`src/rtl/matrix_skew_feeder.sv`:
```
// rtl/matrix_skew_feeder.sv - buffers one NxN matrix and replays it diagonally skewed
// Loads N*N row-major words, then emits 2N-1 steps where lane i lags by i steps.
module matrix_skew_feeder #(
  parameter int WIDTH = 16,
  parameter int N     = 4
) (
  input  logic                 clk,
  input  logic                 rst_n,
  input  logic [WIDTH-1:0]     in_data,
  input  logic                 in_valid,
  output logic                 in_ready,
  input  logic                 feed_en,
  output logic [N*WIDTH-1:0]   out_data,
  output logic                 out_valid,
  output logic                 done
);

  localparam int KW = $clog2(N*N);
  localparam int TW = $clog2(2*N-1);
  localparam logic [KW-1:0] K_LAST = KW'(N*N-1);
  localparam logic [TW-1:0] T_LAST = TW'(2*N-2);

  typedef enum logic {S_LOAD, S_FEED} state_t;

  state_t               state_q, state_d;
  logic [KW-1:0]        k_q, k_d;
  logic [TW-1:0]        t_q, t_d;
  logic [N*WIDTH-1:0]   out_data_q, out_data_d;
  logic                 out_valid_q, out_valid_d;
  logic                 done_q, done_d;
  logic [WIDTH-1:0]     mem_q [N*N];

  assign in_ready  = (state_q == S_LOAD);
  assign out_data  = out_data_q;
  assign out_valid = out_valid_q;
  assign done      = done_q;

  // Storage is flat row-major, so the load index addresses it directly.
  always_ff @(posedge clk) begin
    if (rst_n && state_q == S_LOAD && in_valid) begin
      mem_q[k_q] <= in_data;
    end
  end

  always_ff @(posedge clk) begin
    if (!rst_n) begin
      state_q     <= S_LOAD;
      k_q         <= '0;
      t_q         <= '0;
      out_data_q  <= '0;
      out_valid_q <= 1'b0;
      done_q      <= 1'b0;
    end else begin
      state_q     <= state_d;
      k_q         <= k_d;
      t_q         <= t_d;
      out_data_q  <= out_data_d;
      out_valid_q <= out_valid_d;
      done_q      <= done_d;
    end
  end

  always_comb begin
    state_d     = state_q;
    k_d         = k_q;
    t_d         = t_q;
    out_data_d  = '0;
    out_valid_d = 1'b0;
    done_d      = 1'b0;
    case (state_q)
      S_LOAD: begin
        if (in_valid) begin
          if (k_q == K_LAST) begin
            state_d = S_FEED;
            k_d     = '0;
            t_d     = '0;
          end else begin
            k_d = k_q + KW'(1);
          end
        end
      end
      S_FEED: begin
        if (feed_en) begin
          // Lane i shows column t-i of row i while that column exists, else zero pad.
          for (int i = 0; i < N; i++) begin
            if (int'(t_q) >= i && int'(t_q) - i < N) begin
              out_data_d[i*WIDTH +: WIDTH] = mem_q[KW'(i*N + int'(t_q) - i)];
            end
          end
          out_valid_d = 1'b1;
          if (t_q == T_LAST) begin
            done_d  = 1'b1;
            state_d = S_LOAD;
            k_d     = '0;
            t_d     = '0;
          end else begin
            t_d = t_q + TW'(1);
          end
        end
      end
      default: state_d = S_LOAD;
    endcase
  end

endmodule
```
`config.mk`:
```
export PLATFORM = asap7
export DESIGN_NAME = matrix_skew_feeder
export DESIGN_NICKNAME = d
export VERILOG_FILES = /design/src/rtl/matrix_skew_feeder.sv
export SDC_FILE = /design/constraint.sdc
export NUM_CORES = 1
export LEC_CHECK = 0
export BUFFER_PORTS_ARGS = -buffer_cell BUFx4_ASAP7_75t_R
export CAP_MARGIN = 20
export CORE_UTILIZATION = 65
export CORNER = BC
export DETAILED_ROUTE_END_ITERATION = 6
export PLACE_DENSITY = 0.85
export SYNTH_ARGS = -nofsm -noshare
export SYNTH_HDL_FRONTEND = slang
export SYNTH_SLANG_ARGS = --single-unit
```
`constraint.sdc`:
```
# times in ps, capacitances in fF
create_clock -name clk -period 440 [get_ports clk]
set_input_delay 88 -clock clk [delete_from_list [all_inputs] [get_ports clk]]
set_output_delay 88 -clock clk [all_outputs]
set_load 10 [all_outputs]
```
* Word-level counts from Yosys, hierarchy flattened
Memories as Yosys holds them, arrays and structs flattened. A register that Yosys moved wholly into a read port is not among the register bits.
Cells that the tools add are included.
** Storage, ports and cells
- Register bits :: 10
- RAM bits :: 256
- Input port bits :: 20
- Output and inout port bits :: 67
- Word-level logic and storage cells :: 67
- Memories kept :: 1
** Memory list
- mem_q :: words 16, width 16, read ports 4, clocked after Yosys merged registers in 4, write ports 1, RTL line 31 : logic [WIDTH-1:0] mem_q [N*N];
** Cells by class
- Add/sub/neg operators :: 11
- Order comparisons :: 7
- Equal/unequal tests :: 6
- Multiplexer cells :: 19
- Bitwise logic cells :: 1
- Reduce and logical (&&, ||, !) cells :: 17
** Operators by type and width (number)
- $mux 4 :: 4
- $reduce_and 4->1 :: 4
- $lt 4x4->1 const B :: 3
- $mux 3 :: 4
- $reduce_and 3->1 :: 3
- $add 4x3->4 const A :: 2
- $mux 1 :: 8
- $pmux 4 s2 :: 1
- $sub 3x2->4 const B :: 2
- $sub 4x2->4 const B :: 2
- $ge 3x2->1 const B :: 2
- $pmux 3 s2 :: 1
- $logic_and 1x1->1 :: 5
- $add 3x3->4 const A :: 1
- $add 4x1->4 const B :: 1
- $eq 4x4->1 const B :: 1
- $logic_not 1->1 :: 4
- $ne 2x1->1 const B :: 2
- $ne 2x2->1 const B :: 2
- $sub 3x1->4 const B :: 1
- $sub 4x1->4 const B :: 1
- $add 3x1->3 const B :: 1
- $eq 3x3->1 const B :: 1
- $ge 3x1->1 const B :: 1
- other kinds (4) :: 4

* Longest topological paths before layout
Gate-level depths: netlist of run 1.
- Depth after elaboration :: 5
- Mapped depth :: 7
- Mapped depth without buffers :: 4

* Least setup slack after synthesis of run 1
OpenSTA, ideal clock, no wires.
- Path kind :: in2reg
- Start :: input in_valid
- End :: memory mem_q[10][10]
- Setup time :: 15.1 ps
- Arrival :: 219.2 ps
- Data required time :: 424.9 ps
- Setup slack :: 205.8 ps
- Cell stages on the path :: 7
- Buffers on the path :: 3
- Path through :: BUFx3 NAND2x1 OR3x1 BUFx3 NOR2x1 BUFx2 OA21x2
** Between the ends
- Word-level cells in the longest chain between the ends :: 3
** RTL lines
- from (decl) :: RTL line 10 : input logic in_valid,
- $logic_and 1x1->1 :: RTL line 40 : if (rst_n && state_q == S_LOAD && in_valid) begin
- $mux 1 :: RTL line 40
- $mux 1 (implied by the code) :: RTL line 41 : mem_q[k_q] <= in_data;
- to (decl) :: RTL line 31
Every way passes these cells.

* Final worst setup path of run 1
- Start :: register k_q[2]
- End :: memory mem_q[9][2]
** RTL lines
- from (decl) :: RTL line 26 : logic [KW-1:0] k_q, k_d;
- from (signal assigned) :: RTL line 55 : k_q <= k_d;
Straight into the memory's write port.

==> metrics.md, run 1 <==
| Metric | Value |
|---|---|
| CP startpoint | k_q[2] |
| Reg-to-reg critical path startpoint | k_q[2] |
| Diodes inserted | 0 |
| Cts repair resizes | 0 |
| Routed M3 length | around 1800 µm |
| M4 wire length | ~380 µm |
| Status | finished, final reports clean |
| Post-DR vias/cell | 7.42 |
| Commonest non-fill, non-tap cell in the layout | DFFHQNx1 |
| Port Buffers | 86 |
| Initial core utilization | 0.655 |
| Hold_ws | between 40 and 50 ps |
| Detailed Place HPWL | 2150 µm |
| Layout area overhead | 6.19% |
| Final WS setup | roughly 160 ps |
| Die Wd | a little under 20 µm |
| CTS Buffer Depth | 3 |
| CTS Hold Bufs | 0 |
| Switching Fraction | 0.224 |
| Reg clk slew, reported paths | approximately 13 ps |
| Register area share after synthesis | 0.476 |
| H-Tree Depth | 2 |
| Total of max-cap violations | 0 |
| Setup Viol. Count Final | 0 |
| Req. time, crit path | ~500 ps |
| RD Place Congestion | 0.549 |
| Post-layout min period | around 280 ps |
| RSZ-0062 raised after global routing | no |
| Die span in y | 19.6 µm |
| Worst path arrival time | between 300 and 400 ps |
| Drt first pass iters | 4 |
| Most frequent cells in the layout | DFFHQNx1 (329), OA21x2 (230), NAND2x1 (220) |
| GRT Total Usage | 0.111 |
| TritonCTS Buffers | 37 |
| Fraction of layout cells with a size suffix above 1 | 0.337 |
| Per-cell routed wire length | ~2.1 µm |
| First-pass GRT wire length | approximately 5600 µm |
| Crit Path Max Fanout | 32 |
| TNS Setup | 0 ps |
| Final Hold Fails | 0 |
| Pins over their slew limit | 0 |
| Post-Layout Cell Count | ~1700 |
| Synth Register Bits | 330 |
| Die ar. | slightly below 400 µm² |
| Core area | between 300 and 400 µm² |
| Io pins | 87 |
| Mapped cell area | between 200 and 250 µm² |
| Post-CTS setup buffer count | 0 |
| Biggest area consumer among synthesized cells | DFFHQNx1 |
| Critical path class | flop to flop |
| Final WL | 3560 µm |
| Initial DRC count | between 300 and 400 |
| Mapped Nets | ~1600 |
| Row cnt | 65 |
| Setup Skew | about 4.6 ps |
| Synth area leaders | DFFHQNx1 (48%), OA21x2 (12%), NAND2x1 (9.5%) |
| Reg2reg path depth | 4 |
| M2 WL | about 1300 µm |
| GR Overflow Total | 0 |
| Worst IR Drop VDD | 3470 µV |
| Post-Syn Area per Cell | 0.131 µm² |
| Inst Count DP | 1645 |
| R2R Path End | mem_q[9][2] |
| Worst R2R Setup Slack | ~160 ps |
| Post-route cell area | 215 µm² |
| Sw power | 0.559 mW |
| Slew @ Worst Pin | 226 ps |
| Largest net degree at the start of global routing | between 90 and 100 |
| Instance area after placement | between 200 and 250 µm² |
| Skew-Pair Late Insertion Delay | between 60 and 70 ps |
| Drt drc | 0 |
| CTS tree | built |
| Combinational power share | 0.104 |
| Max Fclk | around 3.5 GHz |
| Fin crit share | 0.646 |
| Post-Place Setup Slack | about 140 ps |
| Clock share of power | 0.356 |
| # clock sinks | 330 |
| Post-route ant nets | 0 |
| Nets | about 1600 |
| Root buffer cell | BUFx4 |
| Seq pwr share | 0.540 |
| Vias in the first global route | about 11000 |
| Total number of vias | approximately 13000 |
| Setup crit end | mem_q[9][2] |
| Internal power | between 1.5 and 2 mW |
| Worst setup EP type | flop |
| Post-synthesis cell count | 1543 |
| Yosys warns | 1 |
| Leak Pwr | between 100 and 150 nW |
| Area share of the largest cell type after synthesis | 0.476 |
| Relative slew margins | 0.295 |
| Worst min path class | input port to flop |
| CP Launch Type | flop |
| PD cells | roughly 12000 mW/mm² |
| Count of cell types in the netlist | 34 |
## synth_stat cells, drive strengths merged
master,count
OR2,3
BUF,125
INV,191
OAI21,1
OR5,4
AND4,5
OAI22,14
OA211,115
NAND3,1
NAND2,222
AND2,6
AOI22,1
OR4,4
AND3,15
NOR2,102
OR3,70
XOR2,1
AOI21,2
XNOR2,1
DFFHQN,330
AO21,99
AND5,1
OA21,230
## final cells by class
type | count | area [µm²]
clock buffer | 63 | 9.10
tap | 130 | 3.79
inverter | 191 | 8.40
sequential | 330 | 96.3
multi-input combinational | 897 | 87.3
timing repair buffer | 97 | 9.86
fill | 1504 | 94.2
## stage by stage
stage,utilization,power (mW)
final,0.695,2.49
after global routing,0.695,2.55
after CTS,0.695,2.50
after detailed placement,0.666,1.64
after global placement,0.666,1.63
after floorplan,-,1.61
## cell families (layout without fill, tap and decap cells)
kind of cell,Yosys count,after routing,synth area share
buffers and inverters,316,351,0.0922
XOR/XNOR,2,2,0.00159
AND/OR/NAND/NOR,433,433,0.193
AO/OA/AOI/OAI,462,462,0.238
flip-flops,330,330,0.476
## per-layer routing
layer,vias to the layer above,part of all wire,track usage
M1,5068,-,-
M2,6835,0.37,0.259
M3,674,0.49,0.230
M4,98,0.11,0.0286
M5,0,0.026,0.0222
M6,0,0,0
M7,-,0,0
## critical path, cell delays in order, from the launching register on
cell and delay, ps:
DFFHQNx1 66, INVx1 29, OR5x1 104, NAND2x1 30, OA21x2 20
## worst min-delay path by stage
stage                       start       endpoint  slack [ps]  cells after the start
floorplan           mem_q[15][11]  mem_q[15][11]          44                      2
global placement      mem_q[2][8]    mem_q[2][8]          45                      2
detailed placement   mem_q[2][13]   mem_q[2][13]          45                      2
CTS                         rst_n        state_q          42                      2
global route                rst_n         t_q[1]          41                      2
finish                      rst_n        state_q          44                      2
## power by group through the flow
stage	logic, mW	registers, mW	clock network, mW
4_1_cts	0.258	1.35	0.891
5_1_grt	0.273	1.35	0.925
3_3_place_gp	0.253	1.38	0
6_report	0.259	1.35	0.888
3_5_place_dp	0.256	1.38	0
2_1_floorplan	0.237	1.37	0
## sequential cells by signal, summed over array words and instances, names as in the netlist
signal / flops
t_q: 3
out_valid: 1
mem_q: 256
done: 1
k_q: 4
state_q: 1
out_data: 64
Note: power is estimated with default switching activity, not from simulation.
==> run 2, diff against run 1 <==
Settings changed: CORE_UTILIZATION 65 to 55, PLACE_DENSITY 0.85 to 0.77.
Clock period 440 ps to 250 ps, I/O delays scaled along.
==> metrics.md, run 2 (synthesis gave the netlist of run 1 again) <==
| Metric | Value |
|---|---|
| Skew-Pair Late Insertion Delay | 71 ps (was 70 ps) |
| Sw power | 0.990 mW (was 0.559 mW) |
| Per-cell routed wire length | 2.10 µm (was 2.08 µm) |
| RSZ-0062 raised after global routing | no (unchanged) |
| Setup Viol. Count Final | 0 (unchanged) |
| Setup Skew | 5.33 ps (was 4.61 ps) |
| Req. time, crit path | 200 ps (was 499 ps) |
| Post-route ant nets | 0 (unchanged) |
| Layout area overhead | 8.00% (was 6.19%) |
| Pins over their slew limit | 0 (unchanged) |
| Detailed Place HPWL | 2250 µm (was 2150 µm) |
| Slew @ Worst Pin | 119 ps (was 226 ps) |
| Initial DRC count | 329 (was 340) |
| Total of max-cap violations | 0 (unchanged) |
| TritonCTS Buffers | 38 (was 37) |
| Commonest non-fill, non-tap cell in the layout | DFFHQNx1 (unchanged) |
| Die Wd | 21.2 µm (was 19.6 µm) |
| Total number of vias | 12700 (about the same) |
| Post-layout min period | 225 ps |
| GRT Total Usage | 0.0981 (was 0.111) |
| M2 WL | 1500 µm (was 1330 µm) |
| Cts repair resizes | 0 (unchanged) |
| Worst min path class | input port to flop (unchanged) |
| PD cells | 20400 mW/mm² (was 11600 mW/mm²) |
| Relative slew margins | 0.629 (was 0.295) |
| RD Place Congestion | 0.558 (was 0.549) |
| Worst setup EP type | output port (was flop) |
| Io pins | 87 (unchanged) |
| Die ar. | 448 µm² (was 386 µm²) |
| Drt first pass iters | 4 (unchanged) |
| Tot Pwr | 4.46 mW (was 2.49 mW) |
| Biggest register | mem_q (unchanged) |
| Diodes inserted | 0 (unchanged) |
| Switching Fraction | 0.222 (was 0.224) |
| M4 wire length | 335 µm (was 380 µm) |
| Post-CTS setup buffer count | 0 (unchanged) |
| Final WL | 3670 µm (was 3560 µm) |
| Leak Pwr | 149 nW (was 143 nW) |
| First-pass GRT wire length | 5850 µm (was 5620 µm) |
| Die span in y | 21.2 µm (was 19.6 µm) |
| Vias in the first global route | 11600 (was 11400) |
| Instance area after placement | 209 µm² (was 206 µm²) |
| Reg2reg path depth | 4 (unchanged) |
| CP Launch Type | flop (unchanged) |
| Most frequent cells in the layout | DFFHQNx1 (329), OA21x2 (230), NAND2x1 (220) (unchanged) |
| Status | finished, final reports clean (unchanged) |
| Critical path class | flop to output port (was flop to flop) |
| # clock sinks | 330 (unchanged) |
| GR Overflow Total | 0 (unchanged) |
| Reg clk slew, reported paths | 12 ps (was 13 ps) |
| Max reg flops | 256 (unchanged) |
| Port Buffers | 86 (unchanged) |
| H-Tree Depth | 2 (unchanged) |
| Core area | 361 µm² (was 309 µm²) |
| Final Hold Fails | 0 (unchanged) |
| Drt drc | 0 (unchanged) |
| Internal power | 3.47 mW (was 1.93 mW) |
| CTS tree | built (unchanged) |
| Nets | 1600 (was 1574) |
| Largest net degree at the start of global routing | 64 (was 94) |
| Combinational power share | 0.103 (was 0.104) |
| Fin crit share | 0.899 |
| Top sig layer | M5 (unchanged) |
| Post-DR vias/cell | 7.30 (was 7.42) |
| Count of cells along the worst hold path | 2 (unchanged) |
| Max stage delay on crit path | 48 ps (was 104 ps) |
| Row cnt | 70 (was 65) |
| TNS Setup | 0 ps (unchanged) |
| Clock share of power | 0.366 (was 0.356) |
| Worst path arrival time | 175 ps (was 344 ps) |
| Post-route cell area | 218 µm² (was 215 µm²) |
| CTS Hold Bufs | 0 (unchanged) |
| CTS Buffer Depth | 3 (unchanged) |
| Max Fclk | 4.45 GHz |
| Crit Path Max Fanout | 8 (was 32) |
| Fraction of layout cells with a size suffix above 1 | 0.348 (was 0.337) |
| Root buffer cell | BUFx4 (unchanged) |
| Routed M3 length | 1720 µm (was 1750 µm) |
| CP cell instances | BUFx3, BUFx4 (was INVx1, OR5x1, NAND2x1, OA21x2) |
| Slowest CP cell | DFFHQNx1 (was OR5x1) |
| Seq pwr share | 0.530 (was 0.540) |
| Worst IR Drop VDD | 4590 µV (was 3470 µV) |
| Initial core utilization | 0.560 (was 0.655) |
run 2: changes by cell type in the layout (fill, tap and decap cells not counted):
cell and change:
BUFx3 +14, BUFx8 +4, BUFx2 +1, BUFx4f -4, BUFx6f +11, BUFx12 +1
run 2: power by group through the flow:
stage | sequential, mW | clock [mW] | combinational (mW)
6_report | 2.37 | 1.63 | 0.460
4_1_cts | 2.37 | 1.64 | 0.459
3_3_place_gp | 2.43 | 0 | 0.452
3_5_place_dp | 2.43 | 0 | 0.456
2_1_floorplan | 2.42 | 0 | 0.417
5_1_grt | 2.37 | 1.70 | 0.485
run 2: cell type report:
type,count,area (µm²)
fillers,1849,143
flip-flops and latches,330,96.3
multi-input cells,897,87.3
repair buffers,122,12.7
clock buffers,65,9.64
inverters,191,8.40
well taps,140,4.08
run 2: critical path, delay by kind of cell (launching register included):
family | cells | cell delay (ps)
DFF | 1 | 48
buffers and inverters | 2 | 54
run 2: routing by layer:
layer / up-vias / GRT usage
M6: 0 / 0
M1: 5121 / -
M2: 6850 / 0.242
M4: 118 / 0.0218
M5: 0 / 0.0225
M7: - / 0
M3: 650 / 0.193
run 2: final timing paths:
check / startpoint / endpoint / slack (ps)
setup / recovery: state_q / in_ready / 25
hold / removal: rst_n / t_q[1] / 5
setup reg to reg: k_q[0] / mem_q[10][1] / 30
hold reg to reg: mem_q[2][3] / mem_q[2][3] / 45
run 2: per-stage QoR:
step | hold WS [ps] | utilization | worst slack [ps] | std cells
after floorplan | 43.9 | - | 27.5 | 1543
after global placement | 45.0 | 0.578 | 24.4 | 1680
after detailed placement | 44.7 | 0.578 | 21.0 | 1680
after CTS | 1.30 | 0.604 | 22.7 | 1745
after global routing | 0.296 | 0.604 | 16.3 | 1745
final | 5.09 | 0.604 | 25.3 | 1745
==> run 3, diff against run 2 <==
Settings changed: CORE_UTILIZATION 55 to 61, PLACE_DENSITY 0.77 to 0.81.
Clock period 250 ps to 216 ps, I/O delays scaled along.
==> metrics.md, run 3 (synthesis gave the netlist of run 1 again) <==
| Metric | Value |
|---|---|
| Status | finished, final reports clean (unchanged) |
| Crit Path Max Fanout | 59 (was 8) |
| CTS Buffer Depth | 3 (unchanged) |
| CTS tree | built (unchanged) |
| Worst path arrival time | 266 ps (was 175 ps) |
| Io pins | 87 (unchanged) |
| Row cnt | 67 (was 70) |
| Worst min path class | input port to flop (unchanged) |
| Total number of vias | 12900 (was 12700) |
| Most frequent cells in the layout | DFFHQNx1 (328), OA21x2 (230), NAND2x1 (220) (was DFFHQNx1 (329), OA21x2 (230), NAND2x1 (220)) |
| TNS Setup | 0 ps (unchanged) |
| Biggest register | mem_q (unchanged) |
| Final WL | 3620 µm (was 3670 µm) |
| Die ar. | 408 µm² (was 448 µm²) |
| Post-route ant nets | 0 (unchanged) |
| Max reg flops | 256 (unchanged) |
| CP Launch Type | flop (unchanged) |
| Worst IR Drop VDD | 6480 µV (was 4590 µV) |
| Detailed Place HPWL | 2290 µm (was 2250 µm) |
| Largest net degree at the start of global routing | 65 (was 64) |
| Drt first pass iters | 4 (unchanged) |
| CP cell instances | INVx2, BUFx24, NAND2x1, OA211x2, OA21x2 (was BUFx3, BUFx4) |
| Relative slew margins | 0.622 (was 0.629) |
| Initial DRC count | 316 (was 329) |
| Post-layout min period | around 200 ps |
| Core area | 328 µm² (was 361 µm²) |
| Per-cell routed wire length | 2.06 µm (was 2.10 µm) |
| Bufs and invs on worst path | 2 (unchanged) |
| Nets | 1617 (was 1600) |
| Fin crit share | 0.948 |
| Initial core utilization | 0.616 (was 0.560) |
| Die span in y | 20.2 µm (was 21.2 µm) |
| PD cells | 23400 mW/mm² (was 20400 mW/mm²) |
| Skew-Pair Late Insertion Delay | 71 ps (about the same) |
| Root buffer cell | BUFx4 (unchanged) |
| RSZ-0062 raised after global routing | no (unchanged) |
| Die Wd | 20.2 µm (was 21.2 µm) |
| # clock sinks | 330 (unchanged) |
| TritonCTS Buffers | 37 (was 38) |
| Reg clk slew, reported paths | 12 ps (about the same) |
| Layout area overhead | 9.02% (was 8.00%) |
| Critical path class | flop to flop (was flop to output port) |
| RD Place Congestion | 0.546 (was 0.558) |
| Port Buffers | 86 (unchanged) |
| GRT Total Usage | 0.107 (was 0.0981) |
| First-pass GRT wire length | 5740 µm (was 5850 µm) |
| Post-DR vias/cell | 7.32 (was 7.30) |
| Max stage delay on crit path | 64 ps (was 48 ps) |
| Drt drc | 0 (unchanged) |
| Setup Skew | 4.55 ps (was 5.33 ps) |
| H-Tree Depth | 2 (unchanged) |
| Slowest CP cell | DFFHQNx3 (was DFFHQNx1) |
| Worst path top cell family by delay | flip-flops (was buffers and inverters) |
| Total of max-cap violations | 0 (unchanged) |
| Diodes inserted | 0 (unchanged) |
| Vias in the first global route | 11600 (about the same) |
| GR Overflow Total | 0 (unchanged) |
| Fraction of layout cells with a size suffix above 1 | 0.356 (was 0.348) |
| Leak Pwr | 152 nW (was 149 nW) |
| Worst setup EP type | flop (was output port) |
| Req. time, crit path | 277 ps (was 200 ps) |
| Max Fclk | 4.88 GHz |
| Final Hold Fails | 0 (unchanged) |
| Commonest non-fill, non-tap cell in the layout | DFFHQNx1 (unchanged) |
| Setup Viol. Count Final | 0 (unchanged) |
| Pins over their slew limit | 0 (unchanged) |
| Slew @ Worst Pin | 121 ps (was 119 ps) |
| Tot Pwr | 5.16 mW (was 4.46 mW) |
run 3: cell types whose count changed in the layout (fill, tap and decap cells not counted), sizes merged:
cell,before,now
INV,191,192
BUF,187,204
run 3: cell type report:
| type | count | area, µm² |
|---|---|---|
| fillers | 1594 | 108 |
| flip-flops and latches | 330 | 96.3 |
| repair buffers | 140 | 14.9 |
| multi-input cells | 897 | 87.3 |
| well taps | 134 | 3.91 |
| inverters | 191 | 8.40 |
| clock buffers | 64 | 9.52 |
| clock inverters | 1 | 0.0729 |
run 3: worst paths after layout:
kind / startpoint / end / slack, ps / cells past startpoint
setup reg to reg: t_q[1] / out_data[40] / 11 / 5
hold reg to reg: mem_q[2][8] / mem_q[2][8] / 45 / 2
setup / recovery: t_q[1] / out_data[40] / 11 / 5
hold / removal: in_data[14] / mem_q[9][14] / 4 / 2
run 3: routing by layer:
| metal | share of wire | global-route usage | wire length, µm |
|---|---|---|---|
| M5 | 0.030 | 0.0241 | 107 |
| M7 | 0 | 0 | 0 |
| M6 | 0 | 0 | 0 |
| M4 | 0.10 | 0.0226 | 364 |
| M2 | 0.38 | 0.253 | 1360 |
| M3 | 0.49 | 0.221 | 1790 |
run 3: timing repair:
item,4_1_cts,5_1_grt
hold buffers,1,0
endpoints found under the hold margin,7,0
endpoints found under the setup margin,1,0
setup buffers,1,0
resized for setup,0,0
run 3: power breakdown:
group | internal (mW) | leakage [nW] | switching (mW) | total, mW
Combinational | 0.322 | 96.0 | 0.215 | 0.537
Clock | 1.09 | 8.05 | 0.799 | 1.89
Sequential | 2.60 | 48.1 | 0.138 | 2.74
Total | 4.01 | 152 | 1.15 | 5.16
run 3: metrics by stage:
step / instance area, µm² / util / worst slack, ps / instances / hold slack, ps
global route: 220 / 0.672 / 4.14 / 1757 / 0.246
CTS: 220 / 0.672 / 11.9 / 1757 / 1.57
global placement: 211 / 0.642 / 11.5 / 1690 / 44.9
floorplan: 202 / - / 6.65 / 1543 / 43.9
finish: 220 / 0.672 / 11.2 / 1757 / 3.96
detailed placement: 211 / 0.642 / 9.31 / 1690 / 44.7
run 3: worst register-to-register path, delay by kind of cell (launching register included):
| kind | cells | stage delay [ps] |
|---|---|---|
| flops | 1 | 64 |
| simple gates | 1 | 49 |
| buf+inv | 2 | 45 |
| compound gates | 2 | 38 |
